This design was run with a modified .lib file in place of the original IHP SG13G2 PDK's. Gate delays, capacitances and power were changed (see the excerpt below), so these are not the results of the original IHP SG13G2. The PDK's .lef, .gds and wire RC files are unchanged.

`src/rtl/up_sample_pkg.sv`:
```
// Shared types and geometry for the 2x nearest-neighbour up-sample scheduler.
// Default frame geometry; the top re-derives these from its own parameters.
package up_sample_pkg;

    typedef enum logic [1:0] {
        IDLE = 2'd0,
        RUN  = 2'd1,
        DONE = 2'd2
    } ctrl_state_t;

    localparam int IN_W_DEF       = 64;
    localparam int IN_H_DEF       = 64;
    localparam int SCALE_LOG2_DEF = 1;
    localparam int CW_DEF         = 16;

    localparam int OW    = IN_W_DEF << SCALE_LOG2_DEF;
    localparam int OH    = IN_H_DEF << SCALE_LOG2_DEF;
    localparam int IDX_W = $clog2(IN_W_DEF * IN_H_DEF) + 1;

endpackage

```
`src/rtl/raster_counter.sv`:
```
// Row/column raster walker over a W x H extent; sticks at the last
// position once the final increment has been taken.
module raster_counter #(
    parameter int W  = 64,
    parameter int H  = 64,
    parameter int CW = 16
) (
    input  logic          i_clk,
    input  logic          i_rst_n,
    input  logic          i_clr,
    input  logic          i_inc,
    output logic [CW-1:0] o_row,
    output logic [CW-1:0] o_col,
    output logic          o_last,
    output logic          o_done
);

    logic [CW-1:0] r_row;
    logic [CW-1:0] r_col;
    logic          r_done;
    logic          w_col_end;

    assign w_col_end = (r_col == CW'(W - 1));
    assign o_last    = w_col_end && (r_row == CW'(H - 1));
    assign o_row     = r_row;
    assign o_col     = r_col;
    assign o_done    = r_done;

    always_ff @(posedge i_clk) begin
        if (!i_rst_n || i_clr) begin
            r_row  <= '0;
            r_col  <= '0;
            r_done <= 1'b0;
        end else if (i_inc && !r_done) begin
            if (o_last) begin
                r_done <= 1'b1;
            end else if (w_col_end) begin
                r_col <= '0;
                r_row <= r_row + CW'(1);
            end else begin
                r_col <= r_col + CW'(1);
            end
        end
    end

endmodule

```
`src/rtl/up_sample_schedule_ctrl.sv`:
```
// Write/read schedule for the input-stencil buffer of the 2x up-sampler;
// reads are gated until their source input pixel has been written.
module up_sample_schedule_ctrl
    import up_sample_pkg::*;
#(
    parameter int IN_W       = IN_W_DEF,
    parameter int IN_H       = IN_H_DEF,
    parameter int SCALE_LOG2 = SCALE_LOG2_DEF,
    parameter int CW         = CW_DEF
) (
    input  logic               i_clk,
    input  logic               i_rst_n,
    input  logic               i_flush,
    input  logic               i_start,
    output logic               o_busy,
    output logic               o_done,
    input  logic               i_in_valid,
    output logic               o_in_ready,
    output logic               o_wen,
    output logic [2:0][CW-1:0] o_write_ctrl_vars,
    output logic               o_ren,
    output logic [2:0][CW-1:0] o_read_ctrl_vars,
    output logic               o_out_valid,
    input  logic               i_out_ready
);

    localparam int L_OW  = IN_W << SCALE_LOG2;
    localparam int L_OH  = IN_H << SCALE_LOG2;
    localparam int L_IDX = $clog2(IN_W * IN_H) + 1;

    ctrl_state_t      r_state;
    logic [L_IDX-1:0] r_wr_count;

    logic             w_rst;
    logic             w_clr;
    logic             w_run;
    logic             w_wen;
    logic             w_ren;
    logic             w_rd_adv;
    logic             w_dep_ok;
    logic [L_IDX-1:0] w_src;
    logic [CW-1:0]    w_wr_row;
    logic [CW-1:0]    w_wr_col;
    logic [CW-1:0]    w_rd_row;
    logic [CW-1:0]    w_rd_col;
    logic             w_wr_last;
    logic             w_rd_last;
    logic             w_wr_done;
    logic             w_rd_done;
    logic             w_unused_last;

    assign w_rst = !i_rst_n || i_flush;
    assign w_clr = i_flush || ((r_state == IDLE) && i_start);
    assign w_run = (r_state == RUN);

    assign o_in_ready = w_run && !w_wr_done;
    assign w_wen      = i_in_valid && o_in_ready;

    // Source pixel of the current output position in input raster order.
    assign w_src = L_IDX'(w_rd_row >> SCALE_LOG2) * L_IDX'(IN_W)
                 + L_IDX'(w_rd_col >> SCALE_LOG2);

    assign w_dep_ok = (w_src < r_wr_count);
    assign w_ren    = w_run && !w_rd_done && w_dep_ok;
    assign w_rd_adv = w_ren && i_out_ready;

    assign o_wen       = w_wen;
    assign o_ren       = w_ren;
    assign o_out_valid = w_ren;
    assign o_busy      = w_run;
    assign o_done      = (r_state == DONE);

    assign o_write_ctrl_vars = {CW'(0), w_wr_row, w_wr_col};
    assign o_read_ctrl_vars  = {CW'(0), w_rd_row, w_rd_col};

    assign w_unused_last = w_wr_last & w_rd_last;

    raster_counter #(.W(IN_W), .H(IN_H), .CW(CW)) u_wr_cnt (
        .i_clk   (i_clk),
        .i_rst_n (i_rst_n),
        .i_clr   (w_clr),
        .i_inc   (w_wen),
        .o_row   (w_wr_row),
        .o_col   (w_wr_col),
        .o_last  (w_wr_last),
        .o_done  (w_wr_done)
    );

    raster_counter #(.W(L_OW), .H(L_OH), .CW(CW)) u_rd_cnt (
        .i_clk   (i_clk),
        .i_rst_n (i_rst_n),
        .i_clr   (w_clr),
        .i_inc   (w_rd_adv),
        .o_row   (w_rd_row),
        .o_col   (w_rd_col),
        .o_last  (w_rd_last),
        .o_done  (w_rd_done)
    );

    always_ff @(posedge i_clk) begin
        if (w_rst || w_clr) begin
            r_wr_count <= '0;
        end else if (w_wen) begin
            r_wr_count <= r_wr_count + L_IDX'(1);
        end
    end

    always_ff @(posedge i_clk) begin
        if (w_rst) begin
            r_state <= IDLE;
        end else begin
            unique case (r_state)
                IDLE:    if (i_start) r_state <= RUN;
                RUN:     if (w_wr_done && w_rd_done) r_state <= DONE;
                DONE:    r_state <= IDLE;
                default: r_state <= IDLE;
            endcase
        end
    end

endmodule

```
`config.mk`:
```
export PLATFORM = ihp-sg13g2
export DESIGN_NAME = up_sample_schedule_ctrl
export DESIGN_NICKNAME = d
export VERILOG_FILES = /design/src/rtl/up_sample_pkg.sv /design/src/rtl/raster_counter.sv /design/src/rtl/up_sample_schedule_ctrl.sv
export SDC_FILE = /design/constraint.sdc
export NUM_CORES = 1
export LEC_CHECK = 0
export BUFFER_PORTS_ARGS = -buffer_cell sg13g2_buf_4
export CAP_MARGIN = 20
export CORE_ASPECT_RATIO = 1.5
export CORE_MARGIN = 30
export CORE_UTILIZATION = 55
export CTS_CLUSTER_SIZE = 6
export DETAILED_ROUTE_END_ITERATION = 7
export LIB_FILES = /design/modified/sg13g2_stdcell_typ_1p20V_25C.lib
export PLACE_DENSITY_LB_ADDON = 0.25
export SETUP_SLACK_MARGIN = 0.15
export SKIP_LAST_GASP = 1
export SLEW_MARGIN = 5
export SYNTH_ARGS = -nofsm -noshare
export SYNTH_HDL_FRONTEND = slang
export SYNTH_SLANG_ARGS = --single-unit
```
`constraint.sdc`:
```
create_clock -name i_clk -period 4.68 [get_ports i_clk]
set_input_delay 0.936 -clock i_clk [delete_from_list [all_inputs] [get_ports i_clk]]
set_output_delay 0.936 -clock i_clk [all_outputs]
set_load 0.02 [all_outputs]
```
`ihp-sg13g2_excerpts/config.mk`:
```
# From ihp-sg13g2/config.mk (excerpt)
# A value set with ?= is a default, which the design's own settings replace.
export DONT_USE_CELLS += \
sg13g2_lgcp_1 \
sg13g2_sighold \
sg13g2_slgcp_1 \
sg13g2_dfrbp_2
export MIN_ROUTING_LAYER    ?= Metal2
export MAX_ROUTING_LAYER    ?= Metal5
```
`ihp-sg13g2_excerpts/tech.lef`:
```
# From ihp-sg13g2/lef/sg13g2_tech.lef (excerpt)
LAYER Metal1
  TYPE ROUTING ;
  DIRECTION HORIZONTAL ;
  PITCH 0.42 ;
  WIDTH 0.16 ;
END Metal1
LAYER Metal2
  TYPE ROUTING ;
  DIRECTION VERTICAL ;
  PITCH 0.48 ;
  WIDTH 0.20 ;
END Metal2
LAYER Metal3
  TYPE ROUTING ;
  DIRECTION HORIZONTAL ;
  PITCH 0.42 ;
  WIDTH 0.20 ;
END Metal3
LAYER Metal4
  TYPE ROUTING ;
  DIRECTION VERTICAL ;
  PITCH 0.48 ;
  WIDTH 0.20 ;
END Metal4
LAYER Metal5
  TYPE ROUTING ;
  DIRECTION HORIZONTAL ;
  PITCH 0.42 ;
  WIDTH 0.20 ;
END Metal5
# From ihp-sg13g2/lef/sg13g2_stdcell.lef (excerpt)
SITE CoreSite
  CLASS CORE ;
  SIZE 0.48 BY 3.78 ;
END CoreSite
```
`ihp-sg13g2_excerpts/setRC.tcl`:
```
# From ihp-sg13g2/setRC.tcl (excerpt)
# kohm/um and pF/um, for estimates until the routed wires are extracted.
set_layer_rc -layer Metal2 -resistance 2.53519E-03 -capacitance 1.69121E-04
set_layer_rc -layer Metal3 -resistance 1.54329E-03 -capacitance 1.82832E-04
set_layer_rc -layer Metal4 -resistance 6.31424E-04 -capacitance 1.66454E-04
set_layer_rc -layer Metal5 -resistance 6.84051E-04 -capacitance 8.57431E-05
set_wire_rc -signal -resistance 2.07259E-03 -capacitance 1.73072E-04
set_wire_rc -clock -resistance 2.48603E-03 -capacitance 1.44812E-04
```
`ihp-sg13g2_excerpts/modified/cells.lib`:
```
/* Modified .lib (not the original IHP SG13G2 values) */
/* An excerpt, not the whole library; the values are the modified ones that the flow read. Cells:
   for some kinds of gate, the type with the most instances after synthesis of the first run. Some
   cells of the worst setup path after synthesis of the first run are included. Delay tables are
   given for some arcs of that path, cut to the rows and columns near its slews and loads. Of an
   arc's conditions, only those that set its delay on the path are kept. Further tables are
   examples, with their first few index points only. Other cells, attributes and tables are omitted.
   */
/* /design/modified/sg13g2_stdcell_typ_1p20V_25C.lib (modified) */
library (sg13g2_stdcell_typ_1p20V_25C) {
  delay_model : table_lookup;
  capacitive_load_unit (1,pf);
  leakage_power_unit : "1pW";
  time_unit : "1ns";
  voltage_unit : "1V";
  nom_voltage : 1.2;
  power_lut_template (POWER_7x7ds1) {
    variable_1 : input_transition_time;
    variable_2 : total_output_net_capacitance;
  }
  lu_table_template (TIMING_DELAY_7x7ds1) {
    variable_1 : input_net_transition;
    variable_2 : total_output_net_capacitance;
  }
  power_lut_template (passive_POWER_7x1ds1) {
    variable_1 : input_transition_time;
  }
  cell (sg13g2_a21oi_1) {
    area : 9.072;
    cell_leakage_power : 177.439;
    pin (Y) {
      direction : "output";
      function : "!((A1*A2)+B1)";
      max_capacitance : 0.3;
    }
    pin (A1) {
      direction : "input";
      capacitance : 0.0037674;
    }
    pin (A2) {
      direction : "input";
      capacitance : 0.00381186;
    }
    pin (B1) {
      direction : "input";
      capacitance : 0.00359786;
    }
  }
  cell (sg13g2_a221oi_1) {
    area : 14.5152;
    pin (Y) {
      direction : "output";
      function : "!((A1*A2)+(B1*B2)+C1)";
      max_capacitance : 0.3;
      timing () {
        related_pin : "B1";
        timing_sense : negative_unate;
        timing_type : combinational;
        when : "(A1 * !A2 * B2 * !C1)";
        cell_rise (TIMING_DELAY_7x7ds1) {
          index_1 ("0.0186, 0.0966, 0.174, 0.3294");
          index_2 ("0.001, 0.0234, 0.039");
          values ( \
            "0.102116, 0.316968, 0.464152", \
            "0.130652, 0.348767, 0.496589", \
            "0.151497, 0.376551, 0.524745", \
            "0.181834, 0.43044, 0.581673" \
          );
        }
      }
    }
    pin (A1) {
      direction : "input";
      capacitance : 0.00370819;
    }
    pin (A2) {
      direction : "input";
      capacitance : 0.00375309;
    }
    pin (B1) {
      direction : "input";
      capacitance : 0.00365566;
    }
    pin (B2) {
      direction : "input";
      capacitance : 0.00377574;
    }
    pin (C1) {
      direction : "input";
      capacitance : 0.00356988;
    }
  }
  cell (sg13g2_and2_1) {
    area : 9.072;
    cell_leakage_power : 155.499;
    pin (X) {
      direction : "output";
      function : "(A*B)";
      max_capacitance : 0.3;
    }
    pin (A) {
      direction : "input";
      capacitance : 0.00284767;
    }
    pin (B) {
      direction : "input";
      capacitance : 0.00284045;
    }
  }
  cell (sg13g2_and3_1) {
    area : 12.7008;
    pin (X) {
      direction : "output";
      function : "(A*B*C)";
      max_capacitance : 0.3;
      timing () {
        related_pin : "B";
        timing_sense : positive_unate;
        timing_type : combinational;
        cell_fall (TIMING_DELAY_7x7ds1) {
          index_1 ("0.0186, 0.0966, 0.174, 0.3294");
          index_2 ("0.001, 0.0234");
          values ( \
            "0.128689, 0.241668", \
            "0.200896, 0.315928", \
            "0.248455, 0.366832", \
            "0.316546, 0.442352" \
          );
        }
      }
    }
    pin (A) {
      direction : "input";
      capacitance : 0.00284001;
    }
    pin (B) {
      direction : "input";
      capacitance : 0.00281614;
    }
    pin (C) {
      direction : "input";
      capacitance : 0.00282518;
    }
  }
  cell (sg13g2_buf_1) {
    area : 7.2576;
    cell_leakage_power : 120.246;
    pin (X) {
      direction : "output";
      function : "A";
      max_capacitance : 0.3;
      timing () {
        related_pin : "A";
        timing_sense : positive_unate;
        timing_type : combinational;
        cell_fall (TIMING_DELAY_7x7ds1) {
          index_1 ("0.0966, 0.174");
          index_2 ("0.001, 0.0234, 0.039");
          values ( \
            "0.0957391, 0.159192, 0.198335", \
            "0.118072, 0.18308, 0.222345" \
          );
        }
      }
    }
    pin (A) {
      direction : "input";
      capacitance : 0.0026708;
    }
  }
  cell (sg13g2_dfrbpq_1) {
    area : 48.9888;
    cell_leakage_power : 464.57;
    pin (Q) {
      direction : "output";
      function : "IQ";
      max_capacitance : 0.3;
      timing () {
        related_pin : "CLK";
        timing_sense : non_unate;
        timing_type : rising_edge;
        cell_fall (TIMING_DELAY_7x7ds1) {
          index_1 ("0.0186, 0.0966");
          index_2 ("0.039, 0.0648");
          values ( \
            "0.260792, 0.321919", \
            "0.301315, 0.36241" \
          );
        }
      }
    }
    pin (CLK) {
      direction : "input";
      capacitance : 0.00293586;
      internal_power () {
        rise_power (passive_POWER_7x1ds1) {
          index_1 ("0.0186, 0.0966, 0.174");
          values ( \
            "0.00894791, 0.00863501, 0.00865639" \
          );
        }
      }
    }
    pin (D) {
      direction : "input";
      capacitance : 0.0015048;
    }
    pin (RESET_B) {
      direction : "input";
      capacitance : 0.00539186;
    }
    ff (IQ,IQN) {
      clear : "RESET_B'";
      clocked_on : "CLK";
      next_state : "D";
    }
  }
  cell (sg13g2_inv_1) {
    area : 5.4432;
    cell_leakage_power : 59.853;
    pin (Y) {
      direction : "output";
      function : "!(A)";
      max_capacitance : 0.3;
    }
    pin (A) {
      direction : "input";
      capacitance : 0.0028101;
    }
  }
  cell (sg13g2_inv_2) {
    area : 7.2576;
    pin (Y) {
      direction : "output";
      function : "!(A)";
      max_capacitance : 0.6;
      timing () {
        related_pin : "A";
        timing_sense : negative_unate;
        timing_type : combinational;
        cell_fall (TIMING_DELAY_7x7ds1) {
          index_1 ("0.0186, 0.0966, 0.174");
          index_2 ("0.001, 0.0468, 0.078");
          values ( \
            "0.0340865, 0.141184, 0.209127", \
            "0.0674097, 0.230981, 0.305429", \
            "0.0846355, 0.297844, 0.385356" \
          );
        }
      }
    }
    pin (A) {
      direction : "input";
      capacitance : 0.00556138;
    }
  }
  cell (sg13g2_mux2_1) {
    area : 18.144;
    cell_leakage_power : 310.387;
    pin (X) {
      direction : "output";
      function : "(!S*A0)+(S*A1)";
      max_capacitance : 0.3;
      timing () {
        related_pin : "A0";
        timing_sense : positive_unate;
        timing_type : combinational;
        cell_rise (TIMING_DELAY_7x7ds1) {
          index_1 ("0.0186, 0.0966");
          index_2 ("0.001, 0.0234");
          values ( \
            "0.15397, 0.291601", \
            "0.223182, 0.361461" \
          );
        }
      }
    }
    pin (A0) {
      direction : "input";
      capacitance : 0.00233566;
    }
    pin (A1) {
      direction : "input";
      capacitance : 0.00242307;
    }
    pin (S) {
      direction : "input";
      capacitance : 0.00424226;
    }
  }
  cell (sg13g2_nand2_1) {
    area : 7.2576;
    cell_leakage_power : 95.0574;
    pin (Y) {
      direction : "output";
      function : "!(A*B)";
      max_capacitance : 0.3;
      timing () {
        related_pin : "A";
        timing_sense : negative_unate;
        timing_type : combinational;
        cell_rise (TIMING_DELAY_7x7ds1) {
          index_1 ("0.0186, 0.0966");
          index_2 ("0.001, 0.0234");
          values ( \
            "0.0281703, 0.107707", \
            "0.0541949, 0.160596" \
          );
        }
      }
    }
    pin (A) {
      direction : "input";
      capacitance : 0.00282821;
    }
    pin (B) {
      direction : "input";
      capacitance : 0.00291856;
    }
  }
  cell (sg13g2_nor2_1) {
    area : 7.2576;
    cell_leakage_power : 78.7773;
    pin (Y) {
      direction : "output";
      function : "!(A+B)";
      max_capacitance : 0.3;
      internal_power () {
        related_pin : "B";
        rise_power (POWER_7x7ds1) {
          index_1 ("0.0186, 0.0966");
          index_2 ("0.001, 0.0234");
          values ( \
            "0.00259791, 0.00308382", \
            "0.00250089, 0.00278923" \
          );
        }
      }
    }
    pin (A) {
      direction : "input";
      capacitance : 0.00279743;
    }
    pin (B) {
      direction : "input";
      capacitance : 0.00268554;
    }
  }
  cell (sg13g2_nor4_2) {
    area : 21.7728;
    pin (Y) {
      direction : "output";
      function : "!(A+B+C+D)";
      max_capacitance : 0.6;
      timing () {
        related_pin : "A";
        timing_sense : negative_unate;
        timing_type : combinational;
        cell_rise (TIMING_DELAY_7x7ds1) {
          index_1 ("0.0186, 0.0966");
          index_2 ("0.001, 0.0468, 0.078");
          values ( \
            "0.146789, 0.50967, 0.753052", \
            "0.180391, 0.543998, 0.788254" \
          );
        }
      }
    }
    pin (A) {
      direction : "input";
      capacitance : 0.00529817;
    }
    pin (B) {
      direction : "input";
      capacitance : 0.00525979;
    }
    pin (C) {
      direction : "input";
      capacitance : 0.0052183;
    }
    pin (D) {
      direction : "input";
      capacitance : 0.00509125;
    }
  }
  cell (sg13g2_o21ai_1) {
    area : 9.072;
    cell_leakage_power : 200.091;
    pin (Y) {
      direction : "output";
      function : "!((A1+A2)*B1)";
      max_capacitance : 0.3;
      timing () {
        related_pin : "A2";
        timing_sense : negative_unate;
        timing_type : combinational;
        cell_rise (TIMING_DELAY_7x7ds1) {
          index_1 ("0.0186, 0.0966");
          index_2 ("0.001, 0.0234");
          values ( \
            "0.0766138, 0.283437", \
            "0.115146, 0.33011" \
          );
        }
      }
    }
    pin (A1) {
      direction : "input";
      capacitance : 0.00350641;
    }
    pin (A2) {
      direction : "input";
      capacitance : 0.00347422;
    }
    pin (B1) {
      direction : "input";
      capacitance : 0.00333802;
    }
  }
  cell (sg13g2_or3_1) {
    area : 12.7008;
    cell_leakage_power : 176.788;
    pin (X) {
      direction : "output";
      function : "(A+B+C)";
      max_capacitance : 0.3;
      timing () {
        related_pin : "A";
        timing_sense : positive_unate;
        timing_type : combinational;
        cell_rise (TIMING_DELAY_7x7ds1) {
          index_1 ("0.0186, 0.0966");
          index_2 ("0.001, 0.0234, 0.039");
          values ( \
            "0.0910245, 0.186398, 0.248029", \
            "0.148673, 0.244603, 0.306177" \
          );
        }
      }
    }
    pin (A) {
      direction : "input";
      capacitance : 0.00282771;
    }
    pin (B) {
      direction : "input";
      capacitance : 0.00275512;
    }
    pin (C) {
      direction : "input";
      capacitance : 0.00261936;
    }
  }
  cell (sg13g2_tiehi) {
    area : 7.2576;
    cell_leakage_power : 66.776;
    pin (L_HI) {
      direction : "output";
      function : "1";
    }
  }
  cell (sg13g2_xor2_1) {
    area : 14.5152;
    cell_leakage_power : 184.817;
    pin (X) {
      direction : "output";
      function : "(A^B)";
      max_capacitance : 0.3;
      timing () {
        related_pin : "A";
        timing_sense : non_unate;
        timing_type : combinational;
        cell_rise (TIMING_DELAY_7x7ds1) {
          index_1 ("0.0186, 0.0966, 0.174");
          index_2 ("0.001, 0.0234");
          values ( \
            "0.0804549, 0.261214", \
            "0.119655, 0.306561", \
            "0.143645, 0.344733" \
          );
        }
      }
      internal_power () {
        related_pin : "B";
        rise_power (POWER_7x7ds1) {
          index_1 ("0.0186, 0.0966");
          index_2 ("0.001, 0.0234, 0.039");
          values ( \
            "0.00972223, 0.00914937, 0.0088532", \
            "0.00876879, 0.00869283, 0.00850148" \
          );
        }
      }
    }
    pin (A) {
      direction : "input";
      capacitance : 0.00654961;
    }
    pin (B) {
      direction : "input";
      capacitance : 0.0058546;
    }
  }
}
```
The following results are with the modified .lib, not the original.
# Word level (Yosys, flattened, before mapping)
# Cells that the tools add are included.
# totals
reg_bits	81
latchBits	0
mem_bits_rw	0
mem_bits_ro	0
in_bits	6
output_inout_bits	102
elab_cells	56
memories	0
# classes
n_addsub	6
mul	0
n_div	0
n_lt_le_gt_ge	1
eq_ne	8
n_shift	0
mux	5
bitwise_logic	2
n_reduce_logical	26
# ops
operator	count
16-bit by 1-bit adder with 16-bit output (second input constant)	4
16-bit by 6-bit == test with 1-bit output (second input constant)	2
16-bit by 7-bit == test with 1-bit output (second input constant)	2
16-bit two-way mux	2
13-bit by 1-bit adder with 13-bit output (second input constant)	1
13-bit adder	1
13-bit < comparator	1
1-bit logical AND	11
2-bit AND reduction	5
3-bit AND reduction	2
1-bit logical OR	4
2-bit two-way mux	2
2-bit case mux with 2 select lines	1
1-bit zero test	3
2-bit by 1-bit == test with 1-bit output (second input constant)	1
2-bit == test (second input constant)	1
2-bit zero test	1
2-bit by 1-bit != test with 1-bit output (second input constant)	1
2-bit != test (second input constant)	1
1-bit NOT	2

# Depth between registers and ports, before layout
# Gate-level depths: netlist of the first run.
# depth
ltp_word	6
mapped_depth	13
mapped_depth_nobuf	11

# By module
# From an unflattened synthesis of the first run, not the netlist that was laid out.
# unflattened
hier_cells	647
hier_area_um2	9552.7
# by_module_without_submodules
mod	n_inst	cells_each	area_each_um2	seq_area_each_um2
raster_counter at u_rd_cnt	1	211	3391.1	1616.6
raster_counter at u_wr_cnt	1	208	3373.0	1616.6
up_sample_schedule_ctrl	1	228	2788.6	734.8

# Worst setup path after synthesis of the first run
# No wires, ideal clock.
# synth_timing
path_kind	reg2out
startpoint	register u_rd_cnt.r_row[2], in the netlist u_rd_cnt.o_row[2]
endpoint	output port o_ren
arrival_time_ns	2.310
t_required_ns	3.744
slack_ns	1.434
stages_incl_launch_ff	13
path_buffers	3
path_cell_list	dfrbpq_1 -> buf_16 -> nor2_2 -> o21ai_1 -> a221oi_1 -> o21ai_1 -> and3_1 -> o21ai_1 -> a21oi_1 -> nor4_2 -> buf_8 -> inv_2 -> buf_1
# synth_between
elab_chain_len	3
# synth_rtl
element	line_no	rtl
start, declared	raster_counter.sv:18	logic [CW-1:0] r_row;
start signal, assigned	raster_counter.sv:39	r_row <= r_row + CW'(1);
13-bit adder	up_sample_schedule_ctrl.sv:61	+ L_IDX'(w_rd_col >> SCALE_LOG2);
13-bit < comparator	up_sample_schedule_ctrl.sv:63	assign w_dep_ok = (w_src < r_wr_count);
1-bit logical AND	up_sample_schedule_ctrl.sv:64	assign w_ren = w_run && !w_rd_done && w_dep_ok;
end, declared	up_sample_schedule_ctrl.sv:21	output logic o_ren,
# No other way between the ends.

# Worst setup path in the final report of the first run
# layout_timing
startpoint	register u_rd_cnt.r_col[9], in the netlist u_rd_cnt.o_col[9]
endpoint	output port o_ren
# layout_between
elab_chain_len	3
# layout_rtl
element	line_no	rtl
start, declared	raster_counter.sv:19	logic [CW-1:0] r_col;
start signal, assigned	raster_counter.sv:41	r_col <= r_col + CW'(1);
13-bit adder	up_sample_schedule_ctrl.sv:61	
13-bit < comparator	up_sample_schedule_ctrl.sv:63	
1-bit logical AND	up_sample_schedule_ctrl.sv:64	
# No other way between the ends.

# Cells and area after synthesis of the first run, for the excerpt's cell types
# synth_cells_by_type
cell	count	total_area_um2
dfrbpq_1	81	3968.1
nor2_1	71	515.3
buf_1	43	312.1
nand2_1	33	239.5
xor2_1	30	435.5
o21ai_1	30	272.2
a21oi_1	27	244.9
inv_1	22	119.8
and2_1	14	127.0
or3_1	12	152.4
a221oi_1	5	72.6
and3_1	5	63.5
mux2_1	4	72.6
nor4_2	1	21.8
inv_2	1	7.3
tiehi	1	7.3
types not in the excerpt (26)	178	2180.7
all cells	558	8812.4

# Cell delays on the worst setup path before layout of the first run
# No wires, ideal clock.
# synth_path_start
path_kind	reg2out
launch_clk_at_ns	0.0000
# synth_arcs
cell	arc	edge_in_out	in_slew_ns	fanout	load_cap_pF	arc_delay_ns	t_out_ns
dfrbpq_1	CLK -> Q	rise -> fall	0.0000	2	0.0398	0.2530	0.2530
buf_16	A -> X	fall -> fall	0.1363	8	0.0311	0.1325	0.3855
nor2_2	A -> Y	fall -> rise	0.0295	3	0.0092	0.0891	0.4746
o21ai_1	A1 -> Y	rise -> fall	0.0756	3	0.0110	0.1456	0.6201
a221oi_1	B1 -> Y	fall -> rise	0.1139	3	0.0132	0.2545	0.8746
o21ai_1	A2 -> Y	rise -> fall	0.2483	4	0.0128	0.2031	1.0777
and3_1	B -> X	fall -> fall	0.1445	1	0.0033	0.2422	1.3199
o21ai_1	A2 -> Y	fall -> rise	0.0513	1	0.0037	0.1180	1.4379
a21oi_1	B1 -> Y	rise -> fall	0.1015	1	0.0054	0.0642	1.5020
nor4_2	A -> Y	fall -> rise	0.0633	4	0.0185	0.3047	1.8067
buf_8	A -> X	rise -> rise	0.2861	10	0.0556	0.1872	1.9939
inv_2	A -> Y	rise -> fall	0.0576	7	0.0367	0.1562	2.1501
buf_1	A -> X	fall -> fall	0.1314	1	0.0200	0.1602	2.3103
# synth_capture
arrival_time_ns	2.3103
t_required_ns	3.7440
slack_ns	1.4337

The following results are with the modified .lib, not the original.
==> flow_summary.ini, run 1 <==
[run_status]
status = finished with violations
failed_checks = max-fanout violations

[cts]
cts_tree = done
clockBufferDepth = 2
cts_resized = 0
cts_setup_buffers = 0
cts_buffers = 17
cts-root-buf = buf_8
htreeDepth = 4
clkSlewWorstSetupHoldPaths_ns = 0.04
clk_latency_ns = 0.37
cts-hold-fix-buffers = 0
clock-sinks = 81

[grt]
antenna_found_initial = 0
grt.total_usage = 0.0697
grt_pass1_wl_mm = 27.4
grt_pass1_vias = 3998
grt_max_degree = 17
overflow = 0

[layout]
drive_gt1_frac = 0.176
instances_no_fill = 745
area_growth_pct = 26.3
antennaDiodeCount = 0
final_nets = 738

[route]
drcViolationCount = 0
top_layer_used = Metal5
wl_metal4_um = 758
wl_metal3_mm = 6.70
detail_route.iter0.violations = 250
routed_via_density = 5.46
totalWireLength_mm = 17.8
vias = 4064
ant_nets = 0
wl_per_cell_um = 23.9
wl_metal2_mm = 10.3
drtPass1Iterations = 4

[critical_path]
critPathMostFrequentCell = o21ai_1
required_ns = 3.74
slowest_stage = nor4_2
slowest_delay_ns = 0.43
path_cells = buf_1 > a22oi_1 > o21ai_1 > a221oi_1 > o21ai_1 > and3_1 > o21ai_1 > a21oi_1 > nor4_2 > inv_2 > buf_4
ff2ff_setup_slack_ns = 1.25
start_kind = flip-flop
cp_max_fo = 8
end_kind = output port
crit_type = reg2out
cp.arrival_ns = 3.09

[sta]
finalCritPeriodShare = 0.859
drv_slew = 0
finalCriticalPeriod_ns = 4.02
setup_viol = 0
rsz0062_at_grt = false
final.setup.tns_ns = 0
worst_pin_slew_ns = 0.441
drv_fanout = 1
setup_ws_ns = 0.658
slew_headroom = 0.824
finalHoldViolations = 0
fmax_mhz = 249
finClkSkew_ns = 0.00913

[logic_synthesis]
syn_area_um2 = 8810
seq_area_frac_synth = 0.450
syn_area_per_cell_um2 = 15.8
synth.distinct_cells = 42
ys_seq_elements = 81
synthCells = 558
yosysWarningCount = 1

[floorplan]
die_area_um2 = 35100
die_w_um = 163
tap_cells = 0
fp.coreArea_um2 = 15500
start_util = 0.567
io_pins = 108
rows = 40
dieHeight_um = 215

[power_and_ir_drop]
seqPwrFrac = 0.469
power_switching_mw = 0.291
powerDensity_nw_per_um2 = 145
clkPwrFrac = 0.506
p_leak_nw = 381
ir_drop_mv = 1.42
pwr-share-comb = 0.024
sw_frac_of_total = 0.180
p_int_mw = 1.32

[placed_design]
pre_cts_ws_ns = 1.01
hpwl_mm = 14.6
gp_congestion = 0.550
io_buffers = 75
dp_cells = 713

[run]
drv_cap = 0

[worst_hold_path]
worst_hold_path_type = reg2reg
==> layer usage <==
layer | global-route usage | vias up
Metal5 | 0 | -
Metal4 | 0.00258 | 2
Metal3 | 0.0945 | 114
Metal2 | 0.193 | 1768
Metal1 | - | 2180
==> state kept, by name (all words and copies together) (netlist names) <==
register and cells:
u_rd_cnt.o_row 16, r_state 2, u_wr_cnt.o_col 16, u_rd_cnt.o_done 1
u_wr_cnt.o_done 1, u_wr_cnt.o_row 16, r_wr_count 13, u_rd_cnt.o_col 16
==> critical path: cells and delay by family (launching register included) <==
kind | cells | cell delay, ns
DFF | 1 | 0.22
and+or+nand+nor | 2 | 0.71
AOI/OAI and AO/OA | 6 | 1.06
buffers and inverters | 3 | 0.73
==> cell families after synthesis <==
logic type	Yosys count	share of synthesized area
multiplexers	4	0.00824
XOR/XNOR	54	0.0889
other	2	0.00165
buffers and inverters	84	0.0914
flip-flops	81	0.450
AND/OR/NAND/NOR	262	0.281
AO/OA/AOI/OAI	71	0.0788
==> layout by cell type (no fill, tap or decap), types with 2 or more instances in the layout <==
master,n
a21oi_1,27
nand2_1,33
buf_2,15
or3_1,12
mux2_1,4
or3_2,2
a22oi_1,5
nand2_2,4
or4_1,3
buf_1,30
nand4_1,20
a221oi_1,5
nor2_1,71
nor3_2,5
nor4_1,10
xnor2_1,24
tielo,32
o21ai_1,30
buf_16,16
and4_1,6
inv_1,22
xor2_1,30
nor3_1,10
and2_1,14
nand3b_1,6
or2_1,5
nand3_1,30
nor2b_1,4
nand2b_1,10
nor2_2,7
and3_1,5
tiehi,81
dfrbpq_1,81
buf_4,75
a21o_1,4
==> power groups by stage <==
stage | clock network, mW | logic (mW) | registers (mW)
final | 0.818 | 0.0396 | 0.759
after global routing | 0.858 | 0.0445 | 0.758
after CTS | 0.830 | 0.0359 | 0.758
after detailed placement | 0 | 0.0359 | 0.767
after global placement | 0 | 0.0355 | 0.767
after floorplan | 0 | 0.0335 | 0.767
==> area by class of cell <==
class,instances,area [um2]
Clock buffer,32,885
Fill cell,744,4400
Inverter,23,127
Multi-Input combinational cell,391,4020
Sequential cell,81,3970
Tie cell,113,820
Timing Repair Buffer,105,1310
==> per-stage QoR <==
stage / area, um2 / hold slack, ns / power [mW] / util
6_report: 11100 / 0.328 / 1.62 / 0.717
5_1_grt: 11100 / 0.355 / 1.66 / 0.717
4_1_cts: 11100 / 0.330 / 1.62 / 0.717
3_5_place_dp: 10200 / 0.317 / 0.803 / 0.660
3_3_place_gp: 10200 / 0.301 / 0.802 / 0.660
2_1_floorplan: 9620 / 0.286 / 0.800 / -
==> synth_stat cells, drive strengths merged <==
cell	count	area share
dfrbpq	81	0.45
nor2	78	0.067
buf	61	0.077
nand2	37	0.032
nand3	30	0.031
o21ai	30	0.031
xor2	30	0.049
a21oi	27	0.028
xnor2	24	0.040
inv	23	0.014
nand4	20	0.025
and2	15	0.016
nor3	15	0.020
or3	14	0.021
nand2b	11	0.012
nor4	11	0.015
and4	7	0.012
and3	6	0.0086
nand3b	6	0.0086
a221oi	5	0.0082
a22oi	5	0.0062
or2	5	0.0051
a21o	4	0.0058
mux2	4	0.0082
nor2b	4	0.0041
or4	3	0.0049
tiehi	1	0.00082
tielo	1	0.00082
==> path summary, 6_finish.rpt <==
path / from / endpoint / cells past startpoint
max: u_rd_cnt.o_col[9]$_SDFFE_PP0P_ / o_ren / 11
min: r_state[1]$_SDFFE_PP0P_ / r_state[0]$_SDFFE_PP0P_ / 1
max reg2reg: u_rd_cnt.o_col[9]$_SDFFE_PP0P_ / u_rd_cnt.o_row[1]$_SDFFE_PP0P_ / 15
min reg2reg: r_state[1]$_SDFFE_PP0P_ / r_state[0]$_SDFFE_PP0P_ / 1
No activity file was read; power rests on OpenSTA's default activity.
==> run 2, diff against run 1 <==
BUFFER_PORTS_ARGS = default   (was -buffer_cell sg13g2_buf_4)
DONT_BUFFER_PORTS = 1   (was default)
The following results are with the modified .lib, not the original.
==> flow_summary.ini, run 2 (synthesized netlist as in run 1, its figures left out) <==
[sta]
final.setup.tns_ns = 0
worst_pin_slew_ns = 0.428
setup_viol = 0
setup_ws_ns = 0.614
drv_slew = 0
finalCritPeriodShare = 0.869
finClkSkew_ns = 0.00364
finalHoldViolations = 0
finalCriticalPeriod_ns = 4.07
drv_fanout = 1
fmax_mhz = 246
rsz0062_at_grt = false
slew_headroom = 0.829

[floorplan]
die_area_um2 = 35100
rows = 40
io_pins = 108
tap_cells = 0
start_util = 0.567
fp.coreArea_um2 = 15500
dieHeight_um = 215
die_w_um = 163

[cts]
htreeDepth = 4
cts_setup_buffers = 0
cts_tree = done
cts_resized = 0
clock-sinks = 81
clkSlewWorstSetupHoldPaths_ns = 0.03
cts_buffers = 17
cts-root-buf = buf_8
cts-hold-fix-buffers = 0
clockBufferDepth = 2
clk_latency_ns = 0.36

[grt]
top_usage_layer = Metal2
metal2_usage = 0.183
grt_pass1_wl_mm = 26.5
overflow = 0
grt_pass1_vias = 3794
grt.total_usage = 0.0680
grt_max_degree = 22
antenna_found_initial = 0
grtUsagemetal4 = 0.00465
use_metal3 = 0.0944

[critical_path]
critPathMostFrequentCell = o21ai_1
start_kind = flip-flop
cp.arrival_ns = 3.13
path_cells = buf_1 > nand2_2 > o21ai_1 > a221oi_1 > o21ai_1 > nand3_1 > nand4_1 > nor4_1 > nor4_2 > inv_2
slowest_delay_ns = 0.50
required_ns = 3.74
cp_max_fo = 8
slowest_stage = inv_2
crit_type = reg2out
end_kind = output port
ff2ff_setup_slack_ns = 1.27

[layout]
area_growth_pct = 13.8
final_nets = 661
final_cell_mix = dfrbpq_1 (81), tiehi (81), nor2_1 (71)
antennaDiodeCount = 0
drive_gt1_frac = 0.0838

[route]
wl_metal3_mm = 6.72
drtPass1Iterations = 4
detail_route.iter0.violations = 265
drcViolationCount = 0
totalWireLength_mm = 17.4
wl_metal4_um = 864
routed_via_density = 5.80
vias = 3872
wl_per_cell_um = 26.1
ant_nets = 0
wl_metal2_mm = 9.84

[placed_design]
pre_cts_ws_ns = 0.999
io_buffers = 0
gp_congestion = 0.538
hpwl_mm = 14.0

[run_status]
status = finished with violations
failed_checks = max-fanout violations

[power_and_ir_drop]
ir_drop_mv = 3.16
powerDensity_nw_per_um2 = 160
p_leak_nw = 445

[worst_hold_path]
worst_hold_path_type = reg2reg

[run]
drv_cap = 0
[run 2: stage by stage]
step                utilization  power [mW]  hold WS [ns]  cells  instance area, um2
finish                    0.646        1.61         0.323    668               10000
global route              0.646        1.65         0.344    668               10000
CTS                       0.646        1.62         0.323    668               10000
detailed placement        0.589       0.798         0.312    636                9140
global placement          0.589       0.797         0.297    636                9140
floorplan                     -       0.800         0.286    669                9620
[run 2: worst paths after layout]
path	from	to	depth (start not counted)
worst min register to register	r_state[1]$_SDFFE_PP0P_	r_state[0]$_SDFFE_PP0P_	1
worst min-delay path	r_state[1]$_SDFFE_PP0P_	r_state[0]$_SDFFE_PP0P_	1
worst max-delay path	u_rd_cnt.o_row[1]$_SDFFE_PP0P_	o_ren	10
worst max register to register	u_rd_cnt.o_row[1]$_SDFFE_PP0P_	u_rd_cnt.o_col[5]$_SDFFE_PP0P_	14
[run 2: cell type report]
| cell class | count | area [um2] |
|---|---|---|
| fill | 764 | 5500 |
| tie | 113 | 820 |
| timing repair buffer | 28 | 203 |
| sequential | 81 | 3970 |
| clock buffer | 32 | 885 |
| inverter | 23 | 127 |
| multi-input combinational | 391 | 4020 |
[run 2: routing by layer]
layer | part of all wire | up-vias
Metal4 | 0.050 | 0
Metal1 | - | 2025
Metal3 | 0.39 | 119
Metal5 | 0 | -
Metal2 | 0.56 | 1728
[run 2: report_power, final]
part	internal, mW	switching, mW
Clock	0.560	0.252
Combinational	0.00326	0.0306
Sequential	0.758	0.000548
[run 2: worst max-delay path: cells and delay by family (launching register included)]
| kind | cells | cell delay, ns |
|---|---|---|
| simple gates | 5 | 0.96 |
| compound gates | 3 | 0.80 |
| buf+inv | 2 | 0.74 |
| flops | 1 | 0.26 |
